This design was run with modified .lib files in place of the original ASAP7 PDK's. Gate delays, capacitances and power were changed (see the excerpt below), so these are not the results of the original ASAP7. The PDK's .lef, .gds and wire RC files are unchanged.

**config.mk**
```make
export PLATFORM = asap7
export DESIGN_NAME = mu0_datapath_stack
export DESIGN_NICKNAME = d
export VERILOG_FILES = /design/src/rtl/mu0_datapath_stack.sv
export SDC_FILE = /design/constraint.sdc
export NUM_CORES = 1
export LEC_CHECK = 0
export BUFFER_PORTS_ARGS = -buffer_cell BUFx4_ASAP7_75t_R
export CAP_MARGIN = 40
export CORE_ASPECT_RATIO = 1.4
export CORE_UTILIZATION = 30
export CORNER = WC
export CTS_CLUSTER_DIAMETER = 10
export DETAILED_ROUTE_END_ITERATION = 16
export GPL_TIMING_DRIVEN = 0
export PLACE_DENSITY = 0.45
export SLEW_MARGIN = 20
export SYNTH_ARGS = -nofsm -noshare
export SYNTH_HDL_FRONTEND = slang
export SYNTH_SLANG_ARGS = --single-unit
export TNS_END_PERCENT = 1
export WC_NLDM_LIB_FILES = /design/modified/asap7sc7p5t_AO_RVT_SS_nldm_211120.lib /design/modified/asap7sc7p5t_INVBUF_RVT_SS_nldm_220122.lib /design/modified/asap7sc7p5t_OA_RVT_SS_nldm_211120.lib /design/modified/asap7sc7p5t_SIMPLE_RVT_SS_nldm_211120.lib /design/modified/asap7sc7p5t_SEQ_RVT_SS_nldm_220123.lib
```
**constraint.sdc**
```tcl
# times in ps, capacitances in fF
create_clock -name Clk -period 1280 [get_ports Clk]
set_clock_uncertainty 10 [all_clocks]
set_input_delay 64 -clock Clk [delete_from_list [all_inputs] [get_ports Clk]]
set_output_delay 64 -clock Clk [all_outputs]
set_load 1 [all_outputs]
```
**src/rtl/mu0_datapath_stack.sv**
```systemverilog
// MU0 datapath (Acc/PC/IR, X/Y/address muxes, 4-op ALU) with a return-address stack for JSR/RTS.
// Optional build macro MU0_CARRY_FLAG_EN adds a registered ALU carry flag C; otherwise C is tied low.
module mu0_datapath_stack #(
   parameter int unsigned DATA_W      = 16,
   parameter int unsigned ADDR_W      = 12,
   parameter int unsigned STACK_DEPTH = 4
) (
   input  logic              Clk,
   input  logic              Reset,
   input  logic [DATA_W-1:0] Din,
   input  logic              X_sel,
   input  logic              Y_sel,
   input  logic              Addr_sel,
   input  logic              PC_En,
   input  logic              IR_En,
   input  logic              Acc_En,
   input  logic [1:0]        M,
   input  logic              Push,
   input  logic              Pop,
   output logic [3:0]        F,
   output logic [ADDR_W-1:0] Address,
   output logic [DATA_W-1:0] Dout,
   output logic              N,
   output logic              Z,
   output logic              C,
   output logic [ADDR_W-1:0] PC,
   output logic [DATA_W-1:0] Acc,
   output logic              Stk_Full,
   output logic              Stk_Empty,
   output logic              Stk_Err
);

   localparam int unsigned PTR_W = $clog2(STACK_DEPTH);
   localparam int unsigned OCC_W = PTR_W + 1;

   logic [DATA_W-1:0] ir;
   logic [DATA_W-1:0] x;
   logic [DATA_W-1:0] y;
   logic [DATA_W-1:0] alu;
   logic [OCC_W-1:0]  occ;
   logic [ADDR_W-1:0] stack_mem [STACK_DEPTH];
   logic [ADDR_W-1:0] stack_top;
   logic              push_ok;
   logic              pop_ok;
   logic              stk_err_evt;

   // Operand and address selection
   assign x       = X_sel    ? DATA_W'(PC)         : Acc;
   assign y       = Y_sel    ? ir                  : Din;
   assign Address = Addr_sel ? ir[ADDR_W-1:0]      : PC;
   assign Dout    = x;
   assign F       = ir[DATA_W-1:DATA_W-4];
   assign N       = Acc[DATA_W-1];
   assign Z       = (Acc == '0);

`ifdef MU0_CARRY_FLAG_EN
   logic [DATA_W:0] alu_ext;
   logic            carry_nxt;

   // Extended ALU; for subtraction the top bit is the borrow, so C is its inverse
   always_comb begin
      alu_ext   = {1'b0, y};
      carry_nxt = 1'b0;
      case (M)
         2'b00: begin
            alu_ext   = {1'b0, y};
            carry_nxt = 1'b0;
         end
         2'b01: begin
            alu_ext   = {1'b0, x} + {1'b0, y};
            carry_nxt = alu_ext[DATA_W];
         end
         2'b10: begin
            alu_ext   = {1'b0, x} + (DATA_W+1)'(1);
            carry_nxt = alu_ext[DATA_W];
         end
         default: begin
            alu_ext   = {1'b0, x} - {1'b0, y};
            carry_nxt = ~alu_ext[DATA_W];
         end
      endcase
   end

   assign alu = alu_ext[DATA_W-1:0];

   always_ff @(posedge Clk) begin
      if (Reset)       C <= 1'b0;
      else if (Acc_En) C <= carry_nxt;
   end
`else
   always_comb begin
      alu = y;
      case (M)
         2'b00:   alu = y;
         2'b01:   alu = x + y;
         2'b10:   alu = x + DATA_W'(1);
         default: alu = x - y;
      endcase
   end

   assign C = 1'b0;
`endif

   // Stack control: simultaneous push/pop, overflow and underflow are all no-ops that flag an error
   assign Stk_Full    = (occ == OCC_W'(STACK_DEPTH));
   assign Stk_Empty   = (occ == '0);
   assign push_ok     = Push & ~Pop & ~Stk_Full & ~Reset;
   assign pop_ok      = Pop & ~Push & ~Stk_Empty;
   assign stk_err_evt = (Push & Pop) | (Push & Stk_Full) | (Pop & Stk_Empty);
   assign stack_top   = stack_mem[PTR_W'(occ - OCC_W'(1))];

   always_ff @(posedge Clk) begin
      if (push_ok) stack_mem[occ[PTR_W-1:0]] <= PC;
   end

   always_ff @(posedge Clk) begin
      if (Reset) begin
         occ     <= '0;
         Stk_Err <= 1'b0;
      end else begin
         if (push_ok)     occ <= occ + OCC_W'(1);
         else if (pop_ok) occ <= occ - OCC_W'(1);
         if (stk_err_evt) Stk_Err <= 1'b1;
      end
   end

   // Architectural registers; a successful pop takes priority over PC_En
   always_ff @(posedge Clk) begin
      if (Reset) begin
         PC  <= '0;
         Acc <= '0;
         ir  <= '0;
      end else begin
         if (pop_ok)     PC <= stack_top;
         else if (PC_En) PC <= alu[ADDR_W-1:0];
         if (Acc_En)     Acc <= alu;
         if (IR_En)      ir  <= Din;
      end
   end

endmodule
```
**asap7_excerpts/config.mk**
```make
# From asap7/config.mk (excerpt)
# A value set with ?= is a default, which the design's own settings replace.
export DONT_USE_CELLS          = *x1p*_ASAP7* *xp*_ASAP7*
export DONT_USE_CELLS          += SDF* ICG*
export IO_PLACER_H             ?= M4
export IO_PLACER_V             ?= M5
export MIN_ROUTING_LAYER       ?= M2
export MIN_CLK_ROUTING_LAYER   ?= M4
export MAX_ROUTING_LAYER       ?= M7
```
**asap7_excerpts/tech.lef**
```lef
# From asap7/lef/asap7_tech_1x_201209.lef (excerpt)
LAYER M1
  TYPE ROUTING ;
  DIRECTION VERTICAL ;
  PITCH 0.036 ;
  WIDTH 0.018 ;
END M1
LAYER M2
  TYPE ROUTING ;
  DIRECTION HORIZONTAL ;
  WIDTH 0.018 ;
  PITCH 0.045 0.036 ;
END M2
LAYER M3
  TYPE ROUTING ;
  DIRECTION VERTICAL ;
  PITCH 0.036 ;
  WIDTH 0.018 ;
END M3
LAYER M4
  TYPE ROUTING ;
  DIRECTION HORIZONTAL ;
  PITCH 0.048 ;
  WIDTH 0.024 ;
END M4
LAYER M5
  TYPE ROUTING ;
  DIRECTION VERTICAL ;
  PITCH 0.048 ;
  WIDTH 0.024 ;
END M5
LAYER M6
  TYPE ROUTING ;
  DIRECTION HORIZONTAL ;
  PITCH 0.064 ;
  WIDTH 0.032 ;
END M6
LAYER M7
  TYPE ROUTING ;
  DIRECTION VERTICAL ;
  PITCH 0.064 ;
  WIDTH 0.032 ;
  TYPE ROUTING ;
  DIRECTION VERTICAL ;
END M7
# From asap7/lef/asap7sc7p5t_28_R_1x_220121a.lef (excerpt)
SITE asap7sc7p5t
  CLASS CORE ;
  SIZE 0.054 BY 0.270 ;
END asap7sc7p5t
```
**asap7_excerpts/setRC.tcl**
```tcl
# From asap7/setRC.tcl (excerpt)
# kohm/um and fF/um, for estimates until the routed wires are extracted.
set_layer_rc -layer M2 -resistance 4.62311E-02 -capacitance 1.84542E-01
set_layer_rc -layer M3 -resistance 3.63251E-02 -capacitance 1.53955E-01
set_layer_rc -layer M4 -resistance 2.03083E-02 -capacitance 1.89434E-01
set_layer_rc -layer M5 -resistance 1.93005E-02 -capacitance 1.71593E-01
set_layer_rc -layer M6 -resistance 1.18619E-02 -capacitance 1.76146E-01
set_layer_rc -layer M7 -resistance 1.25311E-02 -capacitance 1.47030E-01
set_wire_rc -signal -resistance 3.23151E-02 -capacitance 1.73323E-01
set_wire_rc -clock -resistance 5.13971E-02 -capacitance 1.44549E-01
```
**asap7_excerpts/modified/cells.lib**
```liberty
/* modified .lib (not the original values) */
/* An excerpt, not the whole library; the values are the modified ones that the flow read. Cells:
   for some kinds of gate, the type with the most total area after synthesis (run 1). It also covers
   part of the worst setup path after layout (run 1). Delay tables are given for some arcs of that
   path, cut to the rows and columns near its slews and loads. Where several tables fit an arc's
   edges, the slowest sets its delay; tables that set no delay on this path are left out. The other
   tables are samples, cut to their first index points. All files have the units and conditions of
   the first. Other cells, attributes and tables are omitted. */
/* /design/modified/asap7sc7p5t_AO_RVT_SS_nldm_211120.lib (modified) */
library (asap7sc7p5t_AO_RVT_SS_nldm_211120) {
  delay_model : table_lookup;
  capacitive_load_unit (1,ff);
  leakage_power_unit : "1pW";
  time_unit : "1ps";
  voltage_unit : "1V";
  nom_voltage : 0.63;
  lu_table_template (delay_template_7x7_x1) {
    variable_1 : input_net_transition;
    variable_2 : total_output_net_capacitance;
  }
  cell (AO21x1_ASAP7_75t_R) {
    area : 0.08748;
    leakage_power () {
      value : 2536.96;
    }
    pin (Y) {
      direction : output;
      function : "(A1 * A2) + (B)";
      max_capacitance : 46.08;
    }
    pin (A1) {
      direction : input;
      capacitance : 0.601972;
    }
    pin (A2) {
      direction : input;
      capacitance : 0.618055;
    }
    pin (B) {
      direction : input;
      capacitance : 0.619095;
    }
  }
  cell (AOI21x1_ASAP7_75t_R) {
    area : 0.11664;
    pin (Y) {
      direction : output;
      function : "(!A1 * !B) + (!A2 * !B)";
      max_capacitance : 23.04;
      timing () {
        related_pin : "A1";
        timing_sense : negative_unate;
        timing_type : combinational;
        cell_rise (delay_template_7x7_x1) {
          index_1 ("20, 40");
          index_2 ("1.44, 2.88, 5.76");
          values ( \
            "20.1584, 28.4098, 44.6664", \
            "23.9373, 32.5922, 48.9564" \
          );
        }
      }
    }
    pin (A1) {
      direction : input;
      capacitance : 1.20446;
    }
    pin (A2) {
      direction : input;
      capacitance : 1.03586;
    }
    pin (B) {
      direction : input;
      capacitance : 1.24763;
    }
  }
}
/* /design/modified/asap7sc7p5t_INVBUF_RVT_SS_nldm_220122.lib (modified) */
library (asap7sc7p5t_INVBUF_RVT_SS_nldm_211120) {
  lu_table_template (delay_template_7x7_x1) {
    variable_1 : input_net_transition;
    variable_2 : total_output_net_capacitance;
  }
  cell (BUFx12f_ASAP7_75t_R) {
    area : 0.26244;
    pin (Y) {
      direction : output;
      function : "A";
      max_capacitance : 368.64;
      timing () {
        related_pin : "A";
        timing_sense : positive_unate;
        timing_type : combinational;
        cell_rise (delay_template_7x7_x1) {
          index_1 ("20, 40");
          index_2 ("11.52, 23.04, 46.08");
          values ( \
            "30.0678, 36.9585, 49.8438", \
            "36.5303, 43.3776, 56.3682" \
          );
        }
      }
    }
    pin (A) {
      direction : input;
      capacitance : 2.02348;
    }
  }
  cell (BUFx2_ASAP7_75t_R) {
    area : 0.0729;
    leakage_power () {
      value : 1848.18;
    }
    pin (Y) {
      direction : output;
      function : "A";
      max_capacitance : 92.16;
    }
    pin (A) {
      direction : input;
      capacitance : 0.471045;
    }
  }
  cell (INVx1_ASAP7_75t_R) {
    area : 0.04374;
    leakage_power () {
      value : 1081.95;
    }
    pin (Y) {
      direction : output;
      function : "!A";
      max_capacitance : 46.08;
      timing () {
        related_pin : "A";
        timing_sense : negative_unate;
        timing_type : combinational;
        cell_fall (delay_template_7x7_x1) {
          index_1 ("40, 80, 160");
          index_2 ("0.72, 1.44");
          values ( \
            "11.8555, 15.5321", \
            "15.9882, 21.2882", \
            "21.6356, 28.9541" \
          );
        }
      }
    }
    pin (A) {
      direction : input;
      capacitance : 0.682944;
    }
  }
}
/* /design/modified/asap7sc7p5t_OA_RVT_SS_nldm_211120.lib (modified) */
library (asap7sc7p5t_OA_RVT_SS_nldm_211120) {
  lu_table_template (delay_template_7x7_x1) {
    variable_1 : input_net_transition;
    variable_2 : total_output_net_capacitance;
  }
  power_lut_template (power_template_7x7_x1) {
    variable_1 : input_transition_time;
    variable_2 : total_output_net_capacitance;
  }
  cell (OA211x2_ASAP7_75t_R) {
    area : 0.11664;
    pin (Y) {
      direction : output;
      function : "(A1 * B * C) + (A2 * B * C)";
      max_capacitance : 92.16;
      timing () {
        related_pin : "A2";
        timing_sense : positive_unate;
        timing_type : combinational;
        cell_fall (delay_template_7x7_x1) {
          index_1 ("20, 40");
          index_2 ("1.44, 2.88");
          values ( \
            "56.649, 63.2383", \
            "62.9097, 69.4984" \
          );
        }
      }
    }
    pin (A1) {
      direction : input;
      capacitance : 0.579223;
    }
    pin (A2) {
      direction : input;
      capacitance : 0.616196;
    }
    pin (B) {
      direction : input;
      capacitance : 0.467126;
    }
    pin (C) {
      direction : input;
      capacitance : 0.4802;
    }
  }
  cell (OA21x2_ASAP7_75t_R) {
    area : 0.10206;
    leakage_power () {
      value : 3493.95;
    }
    pin (Y) {
      direction : output;
      function : "(A1 * B) + (A2 * B)";
      max_capacitance : 92.16;
      internal_power () {
        related_pin : "B";
        when : "(!A1 * A2)";
        rise_power (power_template_7x7_x1) {
          index_1 ("5, 10");
          index_2 ("1.44, 2.88, 5.76");
          values ( \
            "0.0977343, 0.102028, 0.106028", \
            "0.0963669, 0.100509, 0.104578" \
          );
        }
      }
    }
    pin (A1) {
      direction : input;
      capacitance : 0.656646;
    }
    pin (A2) {
      direction : input;
      capacitance : 0.694943;
    }
    pin (B) {
      direction : input;
      capacitance : 0.680458;
    }
  }
}
/* /design/modified/asap7sc7p5t_SIMPLE_RVT_SS_nldm_211120.lib (modified) */
library (asap7sc7p5t_SIMPLE_RVT_SS_nldm_211120) {
  lu_table_template (delay_template_7x7_x1) {
    variable_1 : input_net_transition;
    variable_2 : total_output_net_capacitance;
  }
  power_lut_template (power_template_7x7_x1) {
    variable_1 : input_transition_time;
    variable_2 : total_output_net_capacitance;
  }
  cell (AND2x2_ASAP7_75t_R) {
    area : 0.08748;
    leakage_power () {
      value : 1693.85;
    }
    pin (Y) {
      direction : output;
      function : "(A * B)";
      max_capacitance : 92.16;
      timing () {
        related_pin : "A";
        timing_sense : positive_unate;
        timing_type : combinational;
        cell_rise (delay_template_7x7_x1) {
          index_1 ("5, 10, 20");
          index_2 ("1.44, 2.88, 5.76");
          values ( \
            "33.7146, 40.4748, 52.3814", \
            "35.4136, 42.1704, 54.0854", \
            "38.5347, 45.2705, 57.1818" \
          );
        }
      }
    }
    pin (A) {
      direction : input;
      capacitance : 0.434071;
    }
    pin (B) {
      direction : input;
      capacitance : 0.475676;
    }
  }
  cell (FAx1_ASAP7_75t_R) {
    area : 0.20412;
    pin (CON) {
      direction : output;
      function : "(!A * !B) + (!A * !CI) + (!B * !CI)";
      max_capacitance : 46.08;
      timing () {
        related_pin : "B";
        timing_sense : negative_unate;
        timing_type : combinational;
        when : "(A * !CI)";
        cell_fall (delay_template_7x7_x1) {
          index_1 ("20, 40, 80");
          index_2 ("2.88, 5.76");
          values ( \
            "47.9583, 74.0696", \
            "55.0709, 80.8501", \
            "69.4482, 95.5028" \
          );
        }
      }
    }
    pin (SN) {
      direction : output;
      function : "(A * B * !CI) + (A * !B * CI) + (!A * B * CI) + (!A * !B * !CI)";
      max_capacitance : 46.08;
    }
    pin (A) {
      direction : input;
      capacitance : 1.54691;
    }
    pin (B) {
      direction : input;
      capacitance : 1.69259;
    }
    pin (CI) {
      direction : input;
      capacitance : 1.28441;
    }
  }
  cell (MAJx2_ASAP7_75t_R) {
    area : 0.13122;
    leakage_power () {
      value : 2448.49;
    }
    pin (Y) {
      direction : output;
      function : "(A * B) + (A * C) + (B * C)";
      max_capacitance : 92.16;
    }
    pin (A) {
      direction : input;
      capacitance : 0.51141;
    }
    pin (B) {
      direction : input;
      capacitance : 0.962532;
    }
    pin (C) {
      direction : input;
      capacitance : 0.812011;
    }
  }
  cell (NAND2x1_ASAP7_75t_R) {
    area : 0.08748;
    leakage_power () {
      value : 1662.44;
    }
    pin (Y) {
      direction : output;
      function : "(!A) + (!B)";
      max_capacitance : 46.08;
      timing () {
        related_pin : "B";
        timing_sense : negative_unate;
        timing_type : combinational;
        cell_rise (delay_template_7x7_x1) {
          index_1 ("5, 10, 20");
          index_2 ("0.72, 1.44, 2.88, 5.76");
          values ( \
            "10.3945, 14.5072, 22.4194, 37.9852", \
            "11.7273, 15.8872, 23.8248, 39.4332", \
            "14.7403, 18.7485, 26.7682, 42.4683" \
          );
        }
      }
      internal_power () {
        related_pin : "B";
        rise_power (power_template_7x7_x1) {
          index_1 ("5, 10");
          index_2 ("0.72, 1.44");
          values ( \
            "0.136254, 0.140516", \
            "0.130658, 0.135994" \
          );
        }
      }
    }
    pin (A) {
      direction : input;
      capacitance : 1.26711;
    }
    pin (B) {
      direction : input;
      capacitance : 1.26649;
    }
  }
  cell (NOR2x1_ASAP7_75t_R) {
    area : 0.08748;
    leakage_power () {
      value : 1880.02;
    }
    pin (Y) {
      direction : output;
      function : "(!A * !B)";
      max_capacitance : 46.08;
      timing () {
        related_pin : "A";
        timing_sense : negative_unate;
        timing_type : combinational;
        cell_rise (delay_template_7x7_x1) {
          index_1 ("40, 80, 160");
          index_2 ("0.72, 1.44");
          values ( \
            "27.2008, 34.0484", \
            "32.7646, 41.4535", \
            "38.409, 50.0183" \
          );
        }
      }
    }
    pin (A) {
      direction : input;
      capacitance : 1.26928;
    }
    pin (B) {
      direction : input;
      capacitance : 1.29013;
    }
  }
  cell (OR3x1_ASAP7_75t_R) {
    area : 0.08748;
    leakage_power () {
      value : 1069.55;
    }
    pin (Y) {
      direction : output;
      function : "(A) + (B) + (C)";
      max_capacitance : 46.08;
      timing () {
        related_pin : "A";
        timing_sense : positive_unate;
        timing_type : combinational;
        cell_rise (delay_template_7x7_x1) {
          index_1 ("5, 10");
          index_2 ("0.72, 1.44");
          values ( \
            "16.9407, 21.2324", \
            "18.4765, 22.7893" \
          );
        }
      }
    }
    pin (A) {
      direction : input;
      capacitance : 0.719424;
    }
    pin (B) {
      direction : input;
      capacitance : 0.669283;
    }
    pin (C) {
      direction : input;
      capacitance : 0.669965;
    }
  }
  cell (TIELOx1_ASAP7_75t_R) {
    area : 0.04374;
    leakage_power () {
      value : 1.8412;
    }
    pin (L) {
      direction : output;
      function : "0";
    }
  }
  cell (XNOR2x2_ASAP7_75t_R) {
    area : 0.16038;
    leakage_power () {
      value : 5215.14;
    }
    pin (Y) {
      direction : output;
      function : "(A * B) + (!A * !B)";
      max_capacitance : 92.16;
      timing () {
        related_pin : "B";
        timing_sense : negative_unate;
        timing_type : combinational;
        when : "!A";
        cell_fall (delay_template_7x7_x1) {
          index_1 ("40, 80");
          index_2 ("1.44, 2.88, 5.76");
          values ( \
            "60.7517, 66.3029, 75.2481", \
            "68.4021, 73.9211, 82.8645" \
          );
        }
      }
    }
    pin (A) {
      direction : input;
      capacitance : 1.05556;
    }
    pin (B) {
      direction : input;
      capacitance : 1.00479;
    }
  }
}
/* /design/modified/asap7sc7p5t_SEQ_RVT_SS_nldm_220123.lib (modified) */
library (asap7sc7p5t_SEQ_RVT_SS_nldm_220123) {
  lu_table_template (delay_template_7x7) {
    variable_1 : input_net_transition;
    variable_2 : total_output_net_capacitance;
  }
  power_lut_template (passive_power_template_7x1) {
    variable_1 : input_transition_time;
  }
  cell (DFFHQNx1_ASAP7_75t_R) {
    area : 0.2916;
    leakage_power () {
      value : 2392.66;
    }
    pin (QN) {
      direction : output;
      function : "IQN";
      max_capacitance : 46.08;
      timing () {
        related_pin : "CLK";
        timing_sense : non_unate;
        timing_type : rising_edge;
        cell_rise (delay_template_7x7) {
          index_1 ("5, 10, 20");
          index_2 ("0.72, 1.44");
          values ( \
            "81.2943, 90.3109", \
            "83.4266, 92.4371", \
            "87.7692, 96.7739" \
          );
        }
      }
    }
    pin (CLK) {
      direction : input;
      capacitance : 0.455571;
      internal_power () {
        when : "(!D * !QN)";
        fall_power (passive_power_template_7x1) {
          index_1 ("5, 10");
          values ( \
            "0.297859, 0.296471" \
          );
        }
      }
    }
    pin (D) {
      direction : input;
      capacitance : 0.535221;
    }
    ff (IQN,IQNN) {
      clocked_on : "CLK";
      next_state : "!D";
    }
  }
}
```
The following results are with the modified .lib, not the original.
# Cells and area after synthesis (run 1), for the excerpt's cell types
# synth_cell_usage
cell	count	total_area_um2
DFFHQNx1	96	27.994
NAND2x1	147	12.860
OA21x2	101	10.308
OA211x2	76	8.865
BUFx2	59	4.301
INVx1	86	3.762
AO21x1	42	3.674
XNOR2x2	19	3.047
AND2x2	31	2.712
OR3x1	30	2.624
NOR2x1	25	2.187
MAJx2	12	1.575
AOI21x1	9	1.050
BUFx12f	3	0.787
FAx1	2	0.408
TIELOx1	1	0.044
other types (35)	158	21.403
all cells	897	107.600

# Cell delays on the worst setup path of the routed design (run 1)
# With extracted wires. A load is pins plus wire; the timer also models wire resistance, so a delay can differ from the table's value at that load.
# layout_path_start
path_kind	input-to-reg
input_arrival_ps	64.0
# layout_arcs
cell	arc	edges	input_wire_delay_ps	input_transition_ps	load_fF	cell_delay_ps
BUFx6f	A->Y	rise->rise	0.1	0.2	7.45	23.7
BUFx12f	A->Y	rise->rise	0.6	24.5	21.16	36.3
BUFx12f	A->Y	rise->rise	0.4	34.7	12.75	35.2
BUFx6f	A->Y	rise->rise	0.5	23.2	10.27	35.1
BUFx2	A->Y	rise->rise	1.3	31.9	11.81	67.2
NOR2x1	B->Y	rise->fall	1.6	92.3	0.66	35.3
AO21x1	B->Y	fall->fall	0.0	34.0	3.99	49.0
NOR2x1	A->Y	fall->rise	1.2	44.4	1.07	31.2
XNOR2x2	B->Y	rise->fall	0.1	45.4	1.31	61.3
NAND2x1	B->Y	fall->rise	0.1	17.8	1.83	20.2
FAx1	B->CON	rise->fall	0.1	37.8	4.27	66.4
FAx1	B->CON	fall->rise	0.5	104.1	1.95	78.5
INVx1	A->Y	rise->fall	0.2	103.2	0.76	18.0
MAJx2	A->Y	fall->fall	0.1	19.5	0.98	42.6
MAJx2	C->Y	fall->fall	0.1	16.9	2.70	50.7
OA221x2	B1->Y	fall->fall	0.4	26.6	2.64	62.5
AOI21x1	A1->Y	fall->rise	0.4	30.3	2.26	26.8
OA21x2	A1->Y	rise->rise	0.3	41.4	4.17	56.2
XNOR2x2	B->Y	rise->fall	0.4	42.1	1.87	62.7
OA211x2	A2->Y	fall->fall	0.2	21.0	0.90	54.5
OA211x2	A1->Y	fall->fall	0.1	23.1	0.91	54.7
# layout_path_end
t_arrival_ps	1041.0
required_time_ps	1343.4
setup_slack_ps	302.5

The following results are with the modified .lib, not the original.
==> summary.md, run 1 <==
| Metric | Value |
|---|---|
| Status | `finished clean` |
| Final Util | `34.9%` |
| # diodes | `0` |
| Endpoints failing setup | `0` |
| Detail Route Antenna Nets | `0` |
| Total of max-cap violations | `0` |
| Syn Std Cell Area | `108 sq um` |
| DR WL/cell | `2.78 um` |
| Final net count | `1022` |
| Worst-Skew Late Latency | `82 ps` |
| Iter 0 DRT Violations | `118` |
| Largest net degree at the start of global routing | `17` |
| Overall routing resource usage | `8.88%` |
| Fin. Hold Viols | `0` |
| Root buf cell | `BUFx8` |
| TritonCTS buffer count | `9` |
| Kind of critical path | `input pin to flip-flop` |
| IO Count | `94` |
| Max frequency | `1020 MHz` |
| Max Root-Sink Buffers | `2` |
| Crit path launch type | `input pin` |
| Yosys top cell area share | `26.0%` |
| Worst slew margin | `51.3%` |
| Share of post-route cells with drive strength above 1 | `47.0%` |
| Die Ht | `24.4 um` |
| Syn avg cell area | `0.120 sq um` |
| Post-synthesis cell type count | `51` |
| Pins Over Slew Limit | `0` |
| Seq/Total Area, Yosys | `26.0%` |
| Mapped Cells | `897` |
| HP Class | `input pin to flip-flop` |
| Area leader, netlist | `DFFHQNx1` |
| CTS tree | `built` |
| Max VDD drop | `0.000616 V` |
| Gpl congestion | `0.576` |
| Final Worst Setup Slack | `302 ps` |
| Slew @ Worst Pin | `156 ps` |
| Fin crit share | `76.4%` |
| Setup slack after placement | `216 ps` |
| Unrepaired setup endpoints after global routing | `false` |
| Overall routed net length | `3220 um` |
| Commonest cells post-synth | `NAND2x1 (147), OA21x2 (101), DFFHQNx1 (96)` |
| Crit Path Max Fanout | `10` |
| Area Growth Syn to Fin | `14.4%` |
| Clock Pin Slew Worst Setup and Hold Paths | `30 ps` |
| Vias post-DR | `8339` |
| Synth Register Bits | `96` |
| # clock sinks | `96` |
| Yosys Warn Count | `1` |
| First-pass GRT wire length | `4650 um` |
| Pwr Density | `1830 mW/mm^2` |
| Synthesized net count | `927` |
| Via count of the first global-routing pass | `7723` |
| Async set-or-reset flop fraction in the synthesized netlist | `0%` |
| Congestion Overflow GR | `0` |
| CP required | `1343 ps` |
| R2r setup slk | `393 ps` |
| Crit. End Element | `flip-flop` |
| Die area | `439 sq um` |
| Total core area | `353 sq um` |
| Min Tclk post-route | `978 ps` |
| FILL cells | `1867` |
| DRC violation count after routing | `0` |
| Via density | `7.18` |
| I/O Buffers | `84` |
| Leak pwr | `1670 nW` |
| Initial DRT Pass Iterations | `3` |
| CTS resizes | `0` |
| Ys flop type | `DFFHQNx1` |
| H-tree Lvls | `3` |
| Critical Path AT | `1041 ps` |
| Postcts setup bufs | `0` |
| Die Wd | `18.0 um` |
| Setup TNS | `0 ps` |
| Initial Utilization | `30.5%` |
| CTS Hold Bufs | `0` |
| # rows | `82` |
| Most frequent cell after synthesis | `NAND2x1` |
| Dominant cells by area after synthesis | `DFFHQNx1 (26%), NAND2x1 (12%), OA21x2 (9.6%)` |
| Hpwl dp | `2630 um` |
-- cells by family after synthesis --
logic type / Yosys count / share of synthesized area (%)
AND/OR/NAND/NOR: 309 / 26.8
AO/OA/AOI/OAI: 280 / 30.1
adder cells (fa/ha/maj): 14 / 1.84
other: 1 / 0.0407
XOR/XNOR: 30 / 4.55
flip-flops: 96 / 26.0
buffers and inverters: 167 / 10.6
-- worst paths after layout --
path | start | end | cells after the start
worst max-delay path | Y_sel | PC[11] | 21
worst min-delay path | Reset | Acc[14] | 2
worst max register to register | ir[0] | PC[11] | 16
worst min register to register | Acc[2] | Acc[2] | 1
-- registers in the layout (all words and copies together), names as in the netlist --
register and count:
Stk_Err 1, occ 3, stack_mem 48, Acc 16, PC 12, ir 16
-- cell usage in the layout (no fill, tap or decap), types with 19 or more instances in the layout --
| master | instances |
|---|---|
| NAND2x1 | 147 |
| OA21x2 | 101 |
| DFFHQNx1 | 96 |
| INVx1 | 86 |
| BUFx4 | 84 |
| OA211x2 | 76 |
| BUFx2 | 59 |
| AO21x1 | 42 |
| AND2x2 | 31 |
| OR3x1 | 30 |
| NOR2x1 | 25 |
| AND3x1 | 19 |
| XNOR2x2 | 19 |
-- worst max-delay path: stages --
cell and delay [ps]:
BUFx6f 24, BUFx12f 36, BUFx12f 35, BUFx6f 35, BUFx2 67, NOR2x1 35, AO21x1 49, NOR2x1 31
XNOR2x2 61, NAND2x1 20, FAx1 66, FAx1 78, INVx1 18, MAJx2 43, MAJx2 51, OA221x2 62
AOI21x1 27, OA21x2 56, XNOR2x2 63, OA211x2 55, OA211x2 55
-- through the flow --
step	hold slack [ps]	total power, W	instances	area, sq um
final	6.22	0.000225	1161	123
after global routing	2.90	0.000235	1161	123
after CTS	3.08	0.000227	1161	123
after detailed placement	97.1	0.000185	1145	121
after global placement	97.6	0.000185	1145	121
after floorplan	83.0	0.000161	897	108
-- layer usage --
| layer | global-route usage, % | up-vias | routed length (um) |
|---|---|---|---|
| M1 | - | 3245 | - |
| M2 | 17.6 | 4726 | 1180 |
| M3 | 21.2 | 297 | 1840 |
| M4 | 1.76 | 71 | 130 |
| M5 | 1.84 | 0 | 79 |
| M6 | 0 | 0 | 0 |
| M7 | 0 | - | 0 |
-- power by group --
part / switching (W) / leakage [nW] / total [W] / internal (W)
Sequential: 0.0000131 / 222 / 0.0000739 / 0.0000606
Combinational: 0.0000590 / 1400 / 0.000109 / 0.0000482
Clock: 0.0000276 / 41.6 / 0.0000421 / 0.0000145
-- cell type report --
type                            instances  area (sq um)  area share, %
Tie cell                                1        0.0437         0.0355
Timing Repair Buffer                   84          8.57           6.97
Inverter                               86          3.76           3.06
Clock buffer                            9          1.57           1.28
Multi-Input combinational cell        633          68.1           55.3
Buffer                                 81          7.68           6.24
Sequential cell                        96          28.0           22.7
Clock inverter                          7         0.539          0.438
Tap cell                              164          4.78           3.89
(Power assumes the default switching activity.)
==> run 2: changes to the inputs <==
--- a/config.mk
+++ b/config.mk
@@ -5,6 +5,7 @@
 export SDC_FILE = /design/constraint.sdc
 export NUM_CORES = 1
 export LEC_CHECK = 0
+export ABC_AREA = 1
 export BUFFER_PORTS_ARGS = -buffer_cell BUFx4_ASAP7_75t_R
 export CAP_MARGIN = 40
 export CORE_ASPECT_RATIO = 1.4
@@ -13,7 +14,7 @@
 export CTS_CLUSTER_DIAMETER = 10
 export DETAILED_ROUTE_END_ITERATION = 16
 export GPL_TIMING_DRIVEN = 0
-export PLACE_DENSITY = 0.45
+export PLACE_DENSITY = 0.46
 export SLEW_MARGIN = 20
 export SYNTH_ARGS = -nofsm -noshare
 export SYNTH_HDL_FRONTEND = slang
==> constraint.sdc (replaced) <==
# times in ps, capacitances in fF
create_clock -name Clk -period 990 [get_ports Clk]
set_clock_uncertainty 10 [all_clocks]
set_input_delay 49.5 -clock Clk [delete_from_list [all_inputs] [get_ports Clk]]
set_output_delay 49.5 -clock Clk [all_outputs]
set_load 1 [all_outputs]
The following results are with the modified .lib, not the original.
==> run 2 against run 1 <==
Effect of this change:
- global-route usage shrank 1.0 points
- sequential share of layout area grew 0.27 points
- critical endpoint unchanged
- synthesized cell count grew 6.5%
- critical path type is now flip-flop to flip-flop
- combinational power is essentially flat
- via count shrank 7.8%
- setup slack lost 52 ps
- hold slack lost 0.88 ps
- die area shrank 2.3%
==> summary.md, run 2 <==
| Metric | Value |
|---|---|
| Status | `finished clean` |
| Hold path start | `Din[9]` |
| Worst-Skew Late Latency | `81 ps` |
| Vias post-DR | `7688` |
| Yosys Warn Count | `1` |
| Most frequent cell after synthesis | `INVx1` |
| Crit Path Max Fanout | `4` |
| Worst flop-to-flop path startpoint | `ir[0]` |
| Leak pwr | `1790 nW` |
| DR WL/cell | `2.25 um` |
| Max VDD drop | `0.000787 V` |
| # clock sinks | `96` |
| TritonCTS buffer count | `9` |
| CTS Hold Bufs | `1` |
| I/O Buffers | `87` |
| IO Count | `94` |
| Crit path cell chain | `NAND2x1 -> NAND2x1 -> NOR2x1 -> XNOR2x2 -> NAND2x1 -> FAx1 -> FAx1 -> OR2x2 -> AOI21x1 -> AOI21x1 -> INVx2 -> NAND2x1 -> AOI21x1 -> INVx1 -> AOI21x1 -> OAI21x1 -> AOI21x1` |
| Detail Route Antenna Nets | `0` |
| Clk network pwr share | `23.6%` |
| CP required | `1034 ps` |
| Hpwl dp | `2340 um` |
| Largest register FFs | `48` |
| Initial Utilization | `30.4%` |
| Slowest CP cell | `DFFHQNx1` |
| Post-synthesis cell type count | `37` |
| Max Root-Sink Buffers | `2` |
| # diodes | `0` |
| # rows | `81` |
| Commonest non-fill, non-tap cell in the layout | `INVx1` |
| Unrepaired setup endpoints after global routing | `false` |
| Via density | `6.26` |
| Overall routing resource usage | `7.84%` |
| Root buf cell | `BUFx8` |
| Gpl congestion | `0.578` |
| Postcts setup bufs | `0` |
| Kind of critical path | `flip-flop to flip-flop` |
| Most frequent cells in the layout | `INVx1 (202), NAND2x1 (100), DFFHQNx1 (96), BUFx4 (88), AO21x1 (84)` |
| Fin. Hold Viols | `0` |
| Pins Over Slew Limit | `0` |
| Die Wd | `17.8 um` |
| Sw power | `0.000115 W` |
| Area leader, netlist | `DFFHQNx1` |
| Iter 0 DRT Violations | `101` |
| Setup TNS | `0 ps` |
| Via count of the first global-routing pass | `7478` |
| Setup slack after placement | `163 ps` |
| H-tree Lvls | `3` |
| Yosys top cell area share | `26.7%` |
| Endpoints failing setup | `0` |
| Initial DRT Pass Iterations | `3` |
| Syn Std Cell Area | `105 sq um` |
| Die Ht | `24.1 um` |
| Final Worst Setup Slack | `250 ps` |
| Hold Path Sink | `ir[9]` |
| Min Tclk post-route | `740 ps` |
| Max frequency | `1350 MHz` |
| Worst path top cell family by delay | `simple AND/OR/NAND/NOR gates` |
| DRC violation count after routing | `0` |
| Ys flop type | `DFFHQNx1` |
| Critical Path AT | `784 ps` |
| Largest net degree at the start of global routing | `19` |
| R2R cell count | `17` |
| Mapped Cells | `955` |
| Worst slew margin | `47.4%` |
| Share of post-route cells with drive strength above 1 | `31.9%` |
| Synthesized net count | `985` |
| CP bufs+invs | `2` |
| Syn avg cell area | `0.110 sq um` |
| Crit. End Element | `flip-flop` |
| CP max stage delay | `110 ps` |
| Congestion Overflow GR | `0` |
| First-pass GRT wire length | `4140 um` |
| Switching share of total power | `46.6%` |
| Flop pwr share | `31.2%` |
| Slew @ Worst Pin | `168 ps` |
| Fin crit share | `74.7%` |
| Final net count | `1091` |
| Pwr Density | `2020 mW/mm^2` |
| Commonest cells post-synth | `INVx1 (202), NAND2x1 (100), DFFHQNx1 (96)` |
| Total core area | `345 sq um` |
| Combinational power share | `45.1%` |
| Dominant cells by area after synthesis | `DFFHQNx1 (27%), AOI21x1 (9.1%), INVx1 (8.4%)` |
| HP Class | `input pin to flip-flop` |
| R2r setup slk | `250 ps` |
| Overall routed net length | `2760 um` |
| CTS resizes | `0` |
| Internal power | `0.000130 W` |
| Seq/Total Area, Yosys | `26.7%` |
| Area Growth Syn to Fin | `16.1%` |
| Clock Pin Slew Worst Setup and Hold Paths | `31 ps` |
| FILL cells | `1815` |
| CTS tree | `built` |
| WHS Path Cells | `2` |
| Total of max-cap violations | `0` |
| Die area | `429 sq um` |
| Synth Register Bits | `96` |
| Async set-or-reset flop fraction in the synthesized netlist | `0%` |
| R2R Path End | `PC[11]` |
| Crit path launch type | `flip-flop` |
| Most Frequent Cell on Critical Path | `AOI21x1` |
run 2: cell types whose count changed in the layout (fill, tap and decap cells not counted), sizes merged, moves of 25 or more:
cell / previous run / this run
INV: 93 / 216
OA211: 76 / 0
AOI21: 9 / 82
AO21: 42 / 85
NAND2: 152 / 110
OA21: 101 / 71
OR3: 31 / 1
NOR2: 25 / 50
run 2: how the worst max path moves through the flow:
stage / start / cells after the start / end
6_report: ir[0] / 17 / PC[11]
3_3_place_gp: M[1] / 19 / PC[11]
2_1_floorplan: M[1] / 16 / Acc[7]
3_5_place_dp: M[1] / 20 / PC[11]
4_1_cts: ir[0] / 17 / PC[11]
5_1_grt: ir[0] / 17 / PC[11]
run 2: area by class of cell:
cell class	count	area (sq um)	area share (%)
plain buffers	61	5.23	4.30
clock buffers	9	1.57	1.29
clock inverters	7	1.06	0.875
inverters	211	9.40	7.73
multi-input cells	586	62.1	51.1
flip-flops and latches	96	28.0	23.0
well taps	162	4.72	3.88
tie cells	1	0.0437	0.0360
repair buffers	95	9.46	7.78
run 2: cells by family after synthesis:
group / count (synthesis) / synth area share (%)
adders and majority gates: 2 / 0.390
other: 1 / 0.0417
buffers and inverters: 272 / 14.0
AOI/OAI and AO/OA: 306 / 32.3
and+or+nand+nor: 266 / 24.8
xor gates and xnor gates: 12 / 1.85
DFF: 96 / 26.7
run 2: stage by stage:
step | area, sq um | hold WS [ps] | util, % | power [W] | cells
floorplan | 105 | 56.8 | - | 0.000167 | 955
global placement | 118 | 81.1 | 34.3 | 0.000191 | 1204
detailed placement | 118 | 81.8 | 34.3 | 0.000191 | 1204
CTS | 121 | 1.57 | 35.1 | 0.000249 | 1221
global route | 122 | 0.134 | 35.3 | 0.000257 | 1228
finish | 122 | 5.34 | 35.3 | 0.000246 | 1228
run 2: power by group through the flow:
stage	registers, W	logic, W	clock network [W]
floorplan	0.0000779	0.0000891	0
global placement	0.0000794	0.000112	0
detailed placement	0.0000794	0.000112	0
CTS	0.0000772	0.000112	0.0000591
global route	0.0000775	0.000118	0.0000618
finish	0.0000770	0.000111	0.0000582
run 2: layer usage:
layer | wire length, um | up-vias | GRT usage, % | part of all wire [%]
M3 | 1620 | 223 | 19.4 | 59
M1 | - | 3222 | - | -
M7 | 0 | - | 0 | 0
M2 | 988 | 4171 | 14.8 | 36
M6 | 0 | 0 | 0 | 0
M4 | 85 | 72 | 1.38 | 3.1
M5 | 69 | 0 | 1.81 | 2.5
